### config.mk
export PLATFORM = ihp-sg13g2
export DESIGN_NAME = oled_frame_sequencer
export DESIGN_NICKNAME = d
export VERILOG_FILES = /design/src/rtl/oled_frame_sequencer.sv
export SDC_FILE = /design/constraint.sdc
export NUM_CORES = 1
export LEC_CHECK = 0
export BUFFER_PORTS_ARGS = -buffer_cell sg13g2_buf_1
export CORE_AREA = 18 18 127 130
export CTS_BUF_LIST = sg13g2_buf_4 sg13g2_buf_8
export DETAILED_ROUTE_END_ITERATION = 10
export DIE_AREA = 0 0 145 148
export HOLD_SLACK_MARGIN = 0.02
export PLACE_DENSITY = 0.79
export SETUP_SLACK_MARGIN = 0.4
export SKIP_CTS_REPAIR_TIMING = 1
export SLEW_MARGIN = 20
export SYNTH_ARGS = -nofsm -noshare
export SYNTH_HDL_FRONTEND = slang
export SYNTH_SLANG_ARGS = --single-unit
### constraint.sdc
create_clock -name clk -period 1.34 [get_ports clk]
set_input_delay 0.134 -clock clk [delete_from_list [all_inputs] [get_ports clk]]
set_output_delay 0.134 -clock clk [all_outputs]
set_load 0.02 [all_outputs]
### src/rtl/oled_frame_sequencer.sv
// SSD1306-class OLED sequencer: panel reset timing, init command replay, then
// arbitration between host command bytes and full-frame refreshes.
// Optional build macro OLED_AUTO_REFRESH_EN re-queues a frame after init and after every frame.
module oled_frame_sequencer #(
  parameter int unsigned STARTUP_DELAY = 270000,
  parameter int unsigned COLS          = 128,
  parameter int unsigned PAGES         = 8,
  parameter int unsigned FB_AW         = 10
) (
  input  logic             clk,
  input  logic             rst,
  output logic             res,
  output logic [7:0]       tx_data,
  output logic             tx_dc,
  output logic             tx_valid,
  input  logic             tx_ready,
  output logic [FB_AW-1:0] fb_addr,
  input  logic [7:0]       fb_data,
  input  logic             frame_req,
  input  logic             cmd_req,
  input  logic [7:0]       cmd_byte,
  output logic             cmd_ack,
  output logic             busy,
  output logic             frame_done
);

  // state    | meaning
  // RST_LOW  | res driven low for STARTUP_DELAY cycles
  // RST_WAIT | res released, settle for STARTUP_DELAY cycles
  // INIT     | replay the 25-byte init command list
  // IDLE     | arbitrate host command vs pending frame
  // HOST_CMD | one host command byte in flight
  // ADDR     | column/page window commands before a frame
  // FB_READ  | address presented, wait out framebuffer latency
  // STREAM   | one framebuffer byte in flight
  typedef enum logic [2:0] {
    RST_LOW, RST_WAIT, INIT, IDLE, HOST_CMD, ADDR, FB_READ, STREAM
  } state_t;

  localparam int unsigned CW = (STARTUP_DELAY > 1) ? $clog2(STARTUP_DELAY) : 1;
  localparam logic [CW-1:0]    DLY_LOAD = CW'(STARTUP_DELAY - 1);
  localparam logic [FB_AW-1:0] FB_LAST  = FB_AW'(COLS * PAGES - 1);
  localparam logic [4:0]       INIT_LAST = 5'd24;
  localparam logic [4:0]       ADDR_LAST = 5'd5;

  function automatic logic [7:0] init_rom(input logic [4:0] i);
    case (i)
      5'd0:  init_rom = 8'hAE;  5'd1:  init_rom = 8'hD5;  5'd2:  init_rom = 8'h80;
      5'd3:  init_rom = 8'hA8;  5'd4:  init_rom = 8'h3F;  5'd5:  init_rom = 8'hD3;
      5'd6:  init_rom = 8'h00;  5'd7:  init_rom = 8'h40;  5'd8:  init_rom = 8'h8D;
      5'd9:  init_rom = 8'h14;  5'd10: init_rom = 8'h20;  5'd11: init_rom = 8'h00;
      5'd12: init_rom = 8'hA1;  5'd13: init_rom = 8'hC8;  5'd14: init_rom = 8'hDA;
      5'd15: init_rom = 8'h12;  5'd16: init_rom = 8'h81;  5'd17: init_rom = 8'hCF;
      5'd18: init_rom = 8'hD9;  5'd19: init_rom = 8'hF1;  5'd20: init_rom = 8'hDB;
      5'd21: init_rom = 8'h40;  5'd22: init_rom = 8'hA4;  5'd23: init_rom = 8'hA6;
      5'd24: init_rom = 8'hAF;
      default: init_rom = 8'h00;
    endcase
  endfunction

  function automatic logic [7:0] addr_rom(input logic [4:0] i);
    case (i)
      5'd0:    addr_rom = 8'h21;
      5'd2:    addr_rom = 8'(COLS - 1);
      5'd3:    addr_rom = 8'h22;
      5'd5:    addr_rom = 8'(PAGES - 1);
      default: addr_rom = 8'h00;
    endcase
  endfunction

  state_t           state_q, state_d;
  logic [CW-1:0]    cnt_q, cnt_d;
  logic [4:0]       idx_q, idx_d;
  logic             res_q, res_d;
  logic             tx_valid_q, tx_valid_d;
  logic [7:0]       tx_data_q, tx_data_d;
  logic             tx_dc_q, tx_dc_d;
  logic [FB_AW-1:0] fb_addr_q, fb_addr_d;
  logic             rd_wait_q, rd_wait_d;
  logic             frame_done_q, frame_done_d;
  logic             pend_q, pend_d;
  logic             pend_set, pend_clr, accept;

  assign accept = tx_valid_q & tx_ready;

  always_comb begin
    state_d      = state_q;
    cnt_d        = cnt_q;
    idx_d        = idx_q;
    res_d        = res_q;
    tx_valid_d   = tx_valid_q;
    tx_data_d    = tx_data_q;
    tx_dc_d      = tx_dc_q;
    fb_addr_d    = fb_addr_q;
    rd_wait_d    = rd_wait_q;
    frame_done_d = 1'b0;
    pend_set     = frame_req;
    pend_clr     = 1'b0;
    case (state_q)
      RST_LOW: begin
        res_d = 1'b0;
        if (cnt_q == '0) begin
          state_d = RST_WAIT;
          cnt_d   = DLY_LOAD;
          res_d   = 1'b1;
        end else begin
          cnt_d = cnt_q - 1'b1;
        end
      end
      RST_WAIT: begin
        if (cnt_q == '0) begin
          state_d    = INIT;
          idx_d      = 5'd0;
          tx_valid_d = 1'b1;
          tx_data_d  = init_rom(5'd0);
          tx_dc_d    = 1'b0;
        end else begin
          cnt_d = cnt_q - 1'b1;
        end
      end
      INIT: begin
        if (accept) begin
          if (idx_q == INIT_LAST) begin
            state_d    = IDLE;
            tx_valid_d = 1'b0;
`ifdef OLED_AUTO_REFRESH_EN
            pend_set   = 1'b1;
`endif
          end else begin
            idx_d     = idx_q + 5'd1;
            tx_data_d = init_rom(idx_q + 5'd1);
          end
        end
      end
      IDLE: begin
        if (cmd_req) begin
          state_d    = HOST_CMD;
          tx_valid_d = 1'b1;
          tx_data_d  = cmd_byte;
          tx_dc_d    = 1'b0;
        end else if (pend_q) begin
          state_d    = ADDR;
          pend_clr   = 1'b1;
          idx_d      = 5'd0;
          tx_valid_d = 1'b1;
          tx_data_d  = addr_rom(5'd0);
          tx_dc_d    = 1'b0;
        end
      end
      HOST_CMD: begin
        if (accept) begin
          state_d    = IDLE;
          tx_valid_d = 1'b0;
        end
      end
      ADDR: begin
        if (accept) begin
          if (idx_q == ADDR_LAST) begin
            state_d    = FB_READ;
            tx_valid_d = 1'b0;
            fb_addr_d  = '0;
            rd_wait_d  = 1'b0;
          end else begin
            idx_d     = idx_q + 5'd1;
            tx_data_d = addr_rom(idx_q + 5'd1);
          end
        end
      end
      FB_READ: begin
        // first cycle presents the address, second captures the RAM output
        if (!rd_wait_q) begin
          rd_wait_d = 1'b1;
        end else begin
          rd_wait_d  = 1'b0;
          state_d    = STREAM;
          tx_valid_d = 1'b1;
          tx_data_d  = fb_data;
          tx_dc_d    = 1'b1;
        end
      end
      STREAM: begin
        if (accept) begin
          tx_valid_d = 1'b0;
          if (fb_addr_q == FB_LAST) begin
            state_d      = IDLE;
            fb_addr_d    = '0;
            frame_done_d = 1'b1;
`ifdef OLED_AUTO_REFRESH_EN
            pend_set     = 1'b1;
`endif
          end else begin
            state_d   = FB_READ;
            fb_addr_d = fb_addr_q + 1'b1;
          end
        end
      end
      default: state_d = RST_LOW;
    endcase
    pend_d = pend_set ? 1'b1 : (pend_clr ? 1'b0 : pend_q);
  end

  always_ff @(posedge clk) begin
    if (rst) begin
      state_q      <= RST_LOW;
      cnt_q        <= DLY_LOAD;
      idx_q        <= 5'd0;
      res_q        <= 1'b0;
      tx_valid_q   <= 1'b0;
      tx_data_q    <= 8'h00;
      tx_dc_q      <= 1'b0;
      fb_addr_q    <= '0;
      rd_wait_q    <= 1'b0;
      frame_done_q <= 1'b0;
      pend_q       <= 1'b0;
    end else begin
      state_q      <= state_d;
      cnt_q        <= cnt_d;
      idx_q        <= idx_d;
      res_q        <= res_d;
      tx_valid_q   <= tx_valid_d;
      tx_data_q    <= tx_data_d;
      tx_dc_q      <= tx_dc_d;
      fb_addr_q    <= fb_addr_d;
      rd_wait_q    <= rd_wait_d;
      frame_done_q <= frame_done_d;
      pend_q       <= pend_d;
    end
  end

  // ack in the acceptance cycle so a host dropping cmd_req on it is never re-served
  assign cmd_ack    = (state_q == HOST_CMD) & accept;
  assign busy       = (state_q != IDLE);
  assign res        = res_q;
  assign tx_valid   = tx_valid_q;
  assign tx_data    = tx_data_q;
  assign tx_dc      = tx_dc_q;
  assign fb_addr    = fb_addr_q;
  assign frame_done = frame_done_q;

endmodule
* After elaboration in Yosys (flattened, before gate mapping)
Memory sizes are Yosys's and may differ from the RTL's.
Index checks and enable logic that the tools add are counted.
W data, S select, Z words.
** Storage, ports and cells
- Bits in latches :: 0
- Bits in writable memories :: 0
- Word-level logic and storage cells :: 132
- Output and inout bits :: 24
- Memory bits (read-only) :: 256
- Flip-flop bits (word level) :: 51
- Input bits :: 21
- Memories kept :: 1
** Memory list
- (no name shown) :: depth 32, width 8, read ports 1, clocked after memory_dff 0, wr ports 0, line 47 : case (i)
** Cells by class
- Reductions and logical operators :: 21
- $lt $le $gt $ge :: 0
- Divide/modulo/power cells :: 0
- Shift operators :: 0
- Bitwise gates (word level) :: 4
- Mux-type cells :: 62
- Equal/unequal tests :: 30
- Add/subtract/negate cells :: 3
- Multiply operators :: 0
** Operator list (count)
- $mux W8 :: 8
- $mux W10 :: 4
- $pmux W8 S5 :: 1
- $mux W19 :: 2
- $pmux W19 S2 :: 1
- $mux W3 :: 12
- $mux W5 :: 7
- $ne A2 B2 Y1 const B :: 14
- $pmux W7 S4 :: 1
- $pmux W3 S8 :: 1
- $mux W1 :: 20
- $pmux W10 S2 :: 1
- $pmux W5 S4 :: 1
- $logic_not A19 Y1 :: 1
- $sub A19 B1 Y19 const B :: 1
- $reduce_and A8 Y1 :: 2
- $eq A3 B3 Y1 const B :: 4
- $add A10 B1 Y10 const B :: 1
- $eq A10 B10 Y1 const B :: 1
- $eq A5 B2 Y1 const B :: 2
- $eq A5 B3 Y1 const B :: 2
- $reduce_and A10 Y1 :: 1
- $reduce_and A9 Y1 :: 1
- $reduce_and A4 Y1 :: 2
- other kinds (23) :: 29

* Logic depth before layout (Yosys ltp)
Gate-level depths: netlist (run 1).
- Word-level depth :: 6
- Gate-level depth with buffers :: 9
- Depth with buffers taken out :: 6

* Least setup slack after synthesis (run 1)
OpenSTA, ideal clock, no wires.
- Kind :: register -> register
- Start point :: register fb_addr_q[2], in the netlist fb_addr[2]
- End point :: register state_q[2]
- Setup slack :: 0.022 ns
- Stages on the path, launching flop included :: 9
- Required time :: 1.214 ns
- Path buffers :: 2
- Period minus slack after synthesis :: 1.318 ns
- Setup time :: 0.126 ns
- Arrival :: 1.192 ns
- Path through :: dfrbpq_1 > and4_1 > buf_1 > and3_1 > and3_1 > buf_1 > nand3_1 > o21ai_1 > a21oi_1
** Between the ends
- Word-level cells in the longest chain between the ends :: 4
** RTL lines
- start, declared :: line 78 : logic [FB_AW-1:0] fb_addr_q, fb_addr_d;
- start signal, assigned :: line 223 : fb_addr_q <= fb_addr_d;
- $eq A10 B10 Y1 :: line 184 : if (fb_addr_q == FB_LAST) begin
- $mux W3 :: line 184
- $mux W3 :: line 182 : if (accept) begin
- $pmux W3 S8 :: line 99 : case (state_q)
- end signal, assigned :: line 216 : state_q <= state_d;
- end, declared :: line 71 : state_t state_q, state_d;
No other way between the ends. The select of a mux whose other input is x is not followed.
A chain may end at the register's enable or synchronous reset.

* Worst setup path in the final report (run 1)
- Start point :: register idx_q[2]
- End point :: register idx_q[0]
** Between the ends
- Word-level cells in the longest chain between the ends :: 3
- Elaborated cells on any way between the ends :: 5
- Those cells by class :: 4 x eq/ne; 1 x reduce/logical
** RTL lines
- start, declared :: line 73 : logic [4:0] idx_q, idx_d;
- start signal, assigned :: line 218 : idx_q <= idx_d;
- $eq A5 B3 Y1 / $eq A5 B5 Y1 (equally long branches) :: line 158, 123
- $ne A2 B2 Y1 (no source line)
- $reduce_and A8 Y1 (no source line) *
Mark *: on every way between the ends. The rest lies on a longest branch, timed or not.

==> results of run 1 <==
==> worst reg2reg max path, stage delays in order, from the launching register on <==
cell and delay, ns:
dfrbpq_2 0.22, buf_8 0.09, nor3_2 0.09, nand2b_1 0.13
a221oi_1 0.20, buf_2 0.14, or3_2 0.14, buf_1 0.09
nand2_2 0.06, a21oi_2 0.06
==> cell type report <==
class	count	area (sq um)	area share [%]
timing repair buffer	186	1670	19.5
tie	51	370	4.33
inverter	14	79.8	0.935
multi-input combinational	351	3730	43.7
clock buffer	9	131	1.53
sequential	51	2530	29.6
clock inverter	5	27.2	0.319
==> stage by stage <==
| step | TNS (ns) | total power (W) | instances | hold WS [ns] | util, % |
|---|---|---|---|---|---|
| floorplan | 0 | 0.00210 | 504 | 0.237 | - |
| global placement | 0 | 0.00212 | 589 | 0.293 | 62.6 |
| detailed placement | 0 | 0.00212 | 589 | 0.293 | 62.6 |
| CTS | 0 | 0.00271 | 603 | 0.0434 | 63.9 |
| global route | -0.675 | 0.00279 | 667 | 0.0381 | 71.8 |
| finish | 0 | 0.00272 | 667 | 0.0522 | 71.8 |
==> placed cells by master, fill, tap and decap left out, types with 7 or more instances in the layout <==
master / n
a21o_1: 7
buf_4: 16
nand3b_1: 10
nor2_1: 30
a22oi_1: 12
a21oi_2: 16
xnor2_1: 8
tiehi: 51
inv_1: 17
a21oi_1: 38
nand2_1: 24
buf_2: 28
or2_1: 7
nand3_1: 12
dfrbpq_2: 18
and2_1: 12
dfrbpq_1: 33
nand2_2: 9
nor2b_1: 11
nor3_1: 9
buf_8: 11
nor3_2: 15
nand2b_1: 16
o21ai_1: 53
buf_1: 139
nor2_2: 9
==> Yosys cell counts <==
cell type	n	area [sq um]
and2_1	14	127
and4_1	4	58.1
or4_1	3	43.5
a21oi_1	48	435
nor4_1	7	76.2
and3_2	2	25.4
a21oi_2	6	87.1
dfrbpq_1	51	2500
nand2b_1	19	172
nand2_2	1	10.9
inv_2	1	7.26
a221oi_1	6	87.1
inv_1	13	70.8
a22oi_1	12	130
nand4_1	5	54.4
buf_8	1	23.6
xor2_1	4	58.1
buf_1	24	174
nor2b_2	1	12.7
nor2_1	37	269
or3_1	6	76.2
and3_1	3	38.1
nand3b_1	10	127
nor4_2	2	43.5
buf_4	3	43.5
nor3_1	20	181
buf_2	9	81.6
nor2b_1	12	109
nor2_2	2	21.8
or2_1	7	63.5
a21o_1	7	88.9
tiehi	1	7.26
nand3_1	12	109
o21ai_1	53	481
xnor2_1	8	116
nor3_2	4	65.3
mux2_1	4	72.6
nand2_1	32	232
==> registers in the layout (all words and copies together) (netlist names) <==
signal	flops
pend_q	1
tx_valid	1
state_q	3
frame_done	1
idx_q	5
tx_data	8
rd_wait_q	1
tx_dc	1
res	1
cnt_q	19
fb_addr	10
==> cell families after synthesis <==
kind of cell | after synthesis | share of synthesized area [%]
and+or+nand+nor | 203 | 30.0
AOI/OAI and AO/OA | 132 | 20.5
DFF | 51 | 39.2
buffers and inverters | 51 | 6.29
xor gates and xnor gates | 12 | 2.73
muxes | 4 | 1.14
other | 1 | 0.114
==> final timing paths <==
kind              cells after the start  slack [ns]  endpoint  startpoint
hold / removal                        3        0.05    pend_q   frame_req
setup reg to reg                      9      0.0005  idx_q[0]    idx_q[2]
hold reg to reg                       2        0.33       res         res
setup / recovery                      9      0.0005  idx_q[0]    idx_q[2]
==> power breakdown <==
group | internal [W] | total, W | switching, W
registers | 0.00202 | 0.00203 | 0.00000649
clock network | 0.000260 | 0.000618 | 0.000358
logic | 0.0000238 | 0.0000772 | 0.0000534
==> per-layer routing <==
metal | wire length (microns) | GRT usage (%)
Metal2 | 8710 | 24.6
Metal5 | 27 | 0
Metal3 | 6050 | 12.7
Metal4 | 1180 | 0.198
==> reports/metrics.yaml, run 1 <==
status:
  outcome: "finished, final reports clean"
power:
  irDropWorstVdd_v: 0.00465
  powerDensity_mw_per_mm2: 319
  p_leak_nw: 266
synthesis:
  synth.distinct_cells: 38
  syn_inst: 454
  syn_area_sq_mm: 0.00638
  syn_avg_cell_area_sq_um: 14.1
  yosys_register_bits: 51
  ys_seq_area_share_pct: 39.2
  yosysWarnings: 1
global_route:
  grt_pass1_vias: 3611
  grt_pass1_wl_microns: 22400
  grt.overflow.total: 0
  antenna_found_initial: 0
  grt_use_total_pct: 8.95
  grt_max_degree: 9
min_path:
  hold_path.class: "in2reg"
floorplanning:
  dieWidth_microns: 145
  rows: 29
  core_area_sq_mm: 0.0119
  nWellTaps: 0
  initial_core_util_pct: 53.6
  fp.dieH_microns: 148
  dieArea_sq_mm: 0.0215
  io_pins: 45
finish:
  num_antenna_cells: 0
  layout-area-overhead-vs-synth_pct: 33.8
  fillers: 542
  final_area_sq_mm: 0.00854
  finalNetCount: 685
  drive_above_1_share_pct: 21.4
clock_tree:
  clk_pin_slew_ns: 0.06
  clk-insertion-delay-late_ns: 0.24
  cts.htree.levels: 3
  cts_sinks: 51
  cts_tree: "built"
  clk_path_buf_depth: 2
  numCtsBuffers: 9
  cts_root_buf: "buf_4"
detailed_routing:
  wirelength_microns: 16000
  wl_per_cell_microns: 23.9
  drt_iter0_markers: 344
  viasPerCell: 6.13
  drc: 0
  via_count: 4092
  ant_nets: 0
  drt-pass1-iter-count: 4
sta:
  worst_pin_slew_ns: 0.238
  slew_headroom_pct: 90.5
  drv_fanout: 0
  period_minus_slack_ns: 1.34
  finalCritPeriodShare_pct: 100
  fmax_ghz: 0.747
  finalClockSkew_ns: 0.00704
  worst_slack_ns: 0.000505
  setup_viol: 0
  rsz0062_at_grt: "true"
  maxSlewViolCount: 0
  final_hold_viol_count: 0
worst_setup_path:
  worstSetupStartpointType: "register"
  cp_slowest_cell: "dfrbpq_2"
  worstSetupEndpointType: "register"
  crit_required_ns: 1.45
  critPathMaxStageDelay_ns: 0.22
  crit_chain: "buf_8 > nor3_2 > nand2b_1 > a221oi_1 > buf_2 > or3_2 > buf_1 > nand2_2 > a21oi_2"
  cpLargestDelayFamily: "simple AND/OR/NAND/NOR gates"
  cp_data_arrival_time_ns: 1.45
  crit_type: "reg2reg"
  crit_buf_inv: 3
  path_max_fanout: 5
place:
  globalplace.congestion: 0.502
  pre_cts_ws_ns: 0.0273
  io_buffers: 44
  place_area_sq_mm: 0.00744
  dp_hpwl_microns: 11000
flow_run:
  cap_viol_max_count: 0
No activity file was read; power rests on OpenSTA's default activity.
==> run 2: changes to the inputs <==
--- a/config.mk
+++ b/config.mk
@@ -6,12 +6,12 @@
 export NUM_CORES = 1
 export LEC_CHECK = 0
 export BUFFER_PORTS_ARGS = -buffer_cell sg13g2_buf_1
-export CORE_AREA = 18 18 127 130
+export CORE_AREA = 18 18 122 125
 export CTS_BUF_LIST = sg13g2_buf_4 sg13g2_buf_8
 export DETAILED_ROUTE_END_ITERATION = 10
-export DIE_AREA = 0 0 145 148
+export DIE_AREA = 0 0 140 143
 export HOLD_SLACK_MARGIN = 0.02
-export PLACE_DENSITY = 0.79
+export PLACE_DENSITY = 0.82
 export SETUP_SLACK_MARGIN = 0.4
 export SKIP_CTS_REPAIR_TIMING = 1
 export SLEW_MARGIN = 20
==> constraint.sdc (replaced) <==
create_clock -name clk -period 1.48 [get_ports clk]
set_input_delay 0.148 -clock clk [delete_from_list [all_inputs] [get_ports clk]]
set_output_delay 0.148 -clock clk [all_outputs]
set_load 0.02 [all_outputs]
==> run 2 against run 1 <==
Compared with the run above: design area decreased by 3.7%; combinational power decreased by 16%; wire length decreased by 8.9%; die area decreased by 6.7%; clock skew about the same; cell count decreased by 2.8%; sequential share of layout area increased by 1.1 points; clock power decreased by 12%; largest cell class unchanged; highest routed layer unchanged.
==> reports/metrics.yaml, run 2 (same netlist as run 1, synthesis figures left out) <==
power:
  irDropWorstVdd_v: 0.00884  # +90%
  powerDensity_mw_per_mm2: 297  # -6.7%
  p_leak_nw: 222  # -17%
sta:
  slew_headroom_pct: 88.2  # -2.3 points
  drv_fanout: 0  # unchanged
  period_minus_slack_ns: 1.39  # +0.0545 ns
  maxSlewViolCount: 0  # unchanged
  tns_ns: 0  # unchanged
  rsz0062_at_grt: "true"
  finalCritPeriodShare_pct: 94.2  # -5.8 points
  final_hold_viol_count: 0  # unchanged
  finalClockSkew_ns: 0.00697  # -0.0000691 ns
  worst_slack_ns: 0.0860  # +0.0855 ns
  fmax_ghz: 0.717  # -3.9%
  worst_pin_slew_ns: 0.296  # +0.0584 ns
  setup_viol: 0  # unchanged
detailed_routing:
  wirelength_microns: 14500  # -8.9%
  ant_nets: 0  # unchanged
  drt-pass1-iter-count: 4  # unchanged
  drc: 0  # unchanged
  via_count: 3972  # -2.9%
  wl_per_cell_microns: 22.4  # -6.2%
  drt_iter0_markers: 362  # +5.2%
  viasPerCell: 6.13  # about the same
finish:
  largest_reg_flops: 19  # unchanged
  layout-area-overhead-vs-synth_pct: 28.9
  fillers: 481  # -11%
  mostFrequentLayoutCell: "buf_1"
  largest-register: "cnt_q"
  num_antenna_cells: 0  # unchanged
  finalNetCount: 664  # -3.1%
  final_cell_mix: "buf_1, o21ai_1, tiehi"
  drive_above_1_share_pct: 19.4  # -2.0 points
clock_tree:
  cts_tree: "built"
  cts_sinks: 51  # unchanged
  clk_pin_slew_ns: 0.05  # about the same
  clk_path_buf_depth: 2  # unchanged
  cts.htree.levels: 3  # unchanged
  cts_root_buf: "buf_4"
  clk-insertion-delay-late_ns: 0.23  # about the same
  numCtsBuffers: 9  # unchanged
floorplanning:
  nWellTaps: 0  # unchanged
  dieWidth_microns: 140  # -3.4%
  dieArea_sq_mm: 0.0200  # -6.7%
  rows: 28  # -3.4%
  fp.dieH_microns: 143  # -3.4%
  io_pins: 45  # unchanged
  core_area_sq_mm: 0.0110  # -7.7%
  initial_core_util_pct: 58.1  # +4.5 points
place:
  globalplace.congestion: 0.499  # -0.64%
  io_buffers: 44  # unchanged
  pre_cts_ws_ns: 0.0391  # +0.0118 ns
  dp_hpwl_microns: 10100  # -8.2%
worst_setup_path:
  crit_required_ns: 1.59  # +0.14 ns
  worstSetupEndpointType: "register"
  cp_data_arrival_time_ns: 1.51  # +0.06 ns
  cp_slowest_cell: "dfrbpq_2"
  crit_chain: "nand2b_2 > or3_1 > a221oi_1 > buf_2 > nor4_2 > buf_4 > buf_1 > o21ai_1 > a21oi_2"
  worstSetupStartpointType: "register"
  path_max_fanout: 8  # +3
  critPathMaxStageDelay_ns: 0.23  # about the same
  crit_type: "reg2reg"
min_path:
  hold_path.class: "in2reg"
flow_run:
  cap_viol_max_count: 0  # unchanged
status:
  outcome: "finished, final reports clean"
global_route:
  grt_max_degree: 9  # unchanged
  grt_pass1_wl_microns: 20700  # -7.4%
  grt_pass1_vias: 3536  # -2.1%
  antenna_found_initial: 0  # unchanged
  grt_use_total_pct: 9.01  # +0.059 points
  grt.overflow.total: 0  # unchanged
==> run 2: changes by cell type in the layout (fill, tap and decap cells not counted), moves of 2 or more <==
| cell | before | now |
|---|---|---|
| a21oi_1 | 38 | 43 |
| buf_4 | 16 | 13 |
| inv_1 | 17 | 20 |
| nand2b_2 | 3 | 5 |
| buf_2 | 28 | 26 |
| nand2b_1 | 16 | 14 |
| buf_1 | 139 | 129 |
| a21oi_2 | 16 | 11 |
| buf_8 | 11 | 6 |
==> run 2: cell type report <==
| cell class | instances | area, sq um | area share (%) |
|---|---|---|---|
| Clock buffer | 9 | 131 | 1.59 |
| Clock inverter | 7 | 38.1 | 0.463 |
| Inverter | 14 | 78.0 | 0.949 |
| Multi-Input combinational cell | 351 | 3710 | 45.1 |
| Sequential cell | 51 | 2530 | 30.8 |
| Tie cell | 51 | 370 | 4.50 |
| Timing Repair Buffer | 165 | 1370 | 16.7 |
==> run 2: where the power goes <==
| group | switching, W | internal (W) | total (W) |
|---|---|---|---|
| Clock | 0.000305 | 0.000239 | 0.000543 |
| Sequential | 0.00000611 | 0.00183 | 0.00184 |
| Combinational | 0.0000451 | 0.0000200 | 0.0000652 |
==> run 2: final timing paths <==
check / from / endpoint / slack (ns) / cells past startpoint
min: frame_req / pend_q / 0.08 / 3
max: idx_q[1] / tx_data[6] / 0.09 / 9
min reg2reg: tx_data[1] / tx_data[1] / 0.31 / 2
max reg2reg: idx_q[1] / tx_data[6] / 0.09 / 9
==> run 2: routing by layer <==
metal	global-route usage [%]	wire (microns)
Metal5	0	12
Metal3	13.2	6050
Metal2	24.0	7400
Metal4	0.482	1080
==> run 2: critical path: cells and delay by family, from the launching register on <==
| family | cells | cell delay (ns) |
|---|---|---|
| AO/OA/AOI/OAI | 3 | 0.34 |
| AND/OR/NAND/NOR | 3 | 0.40 |
| buffers and inverters | 3 | 0.30 |
| flip-flops | 1 | 0.23 |
==> run 2: per-stage QoR <==
stage / util (%) / total power [W] / cells / hold slack (ns) / area, sq um
after detailed placement: 65.5 / 0.00192 / 560 / 0.303 / 7180
after CTS: 67.0 / 0.00245 / 576 / 0.0643 / 7350
after floorplan: - / 0.00190 / 504 / 0.251 / 6910
after global routing: 74.9 / 0.00252 / 648 / 0.0760 / 8220
final: 74.9 / 0.00244 / 648 / 0.0810 / 8220
after global placement: 65.5 / 0.00192 / 560 / 0.302 / 7180
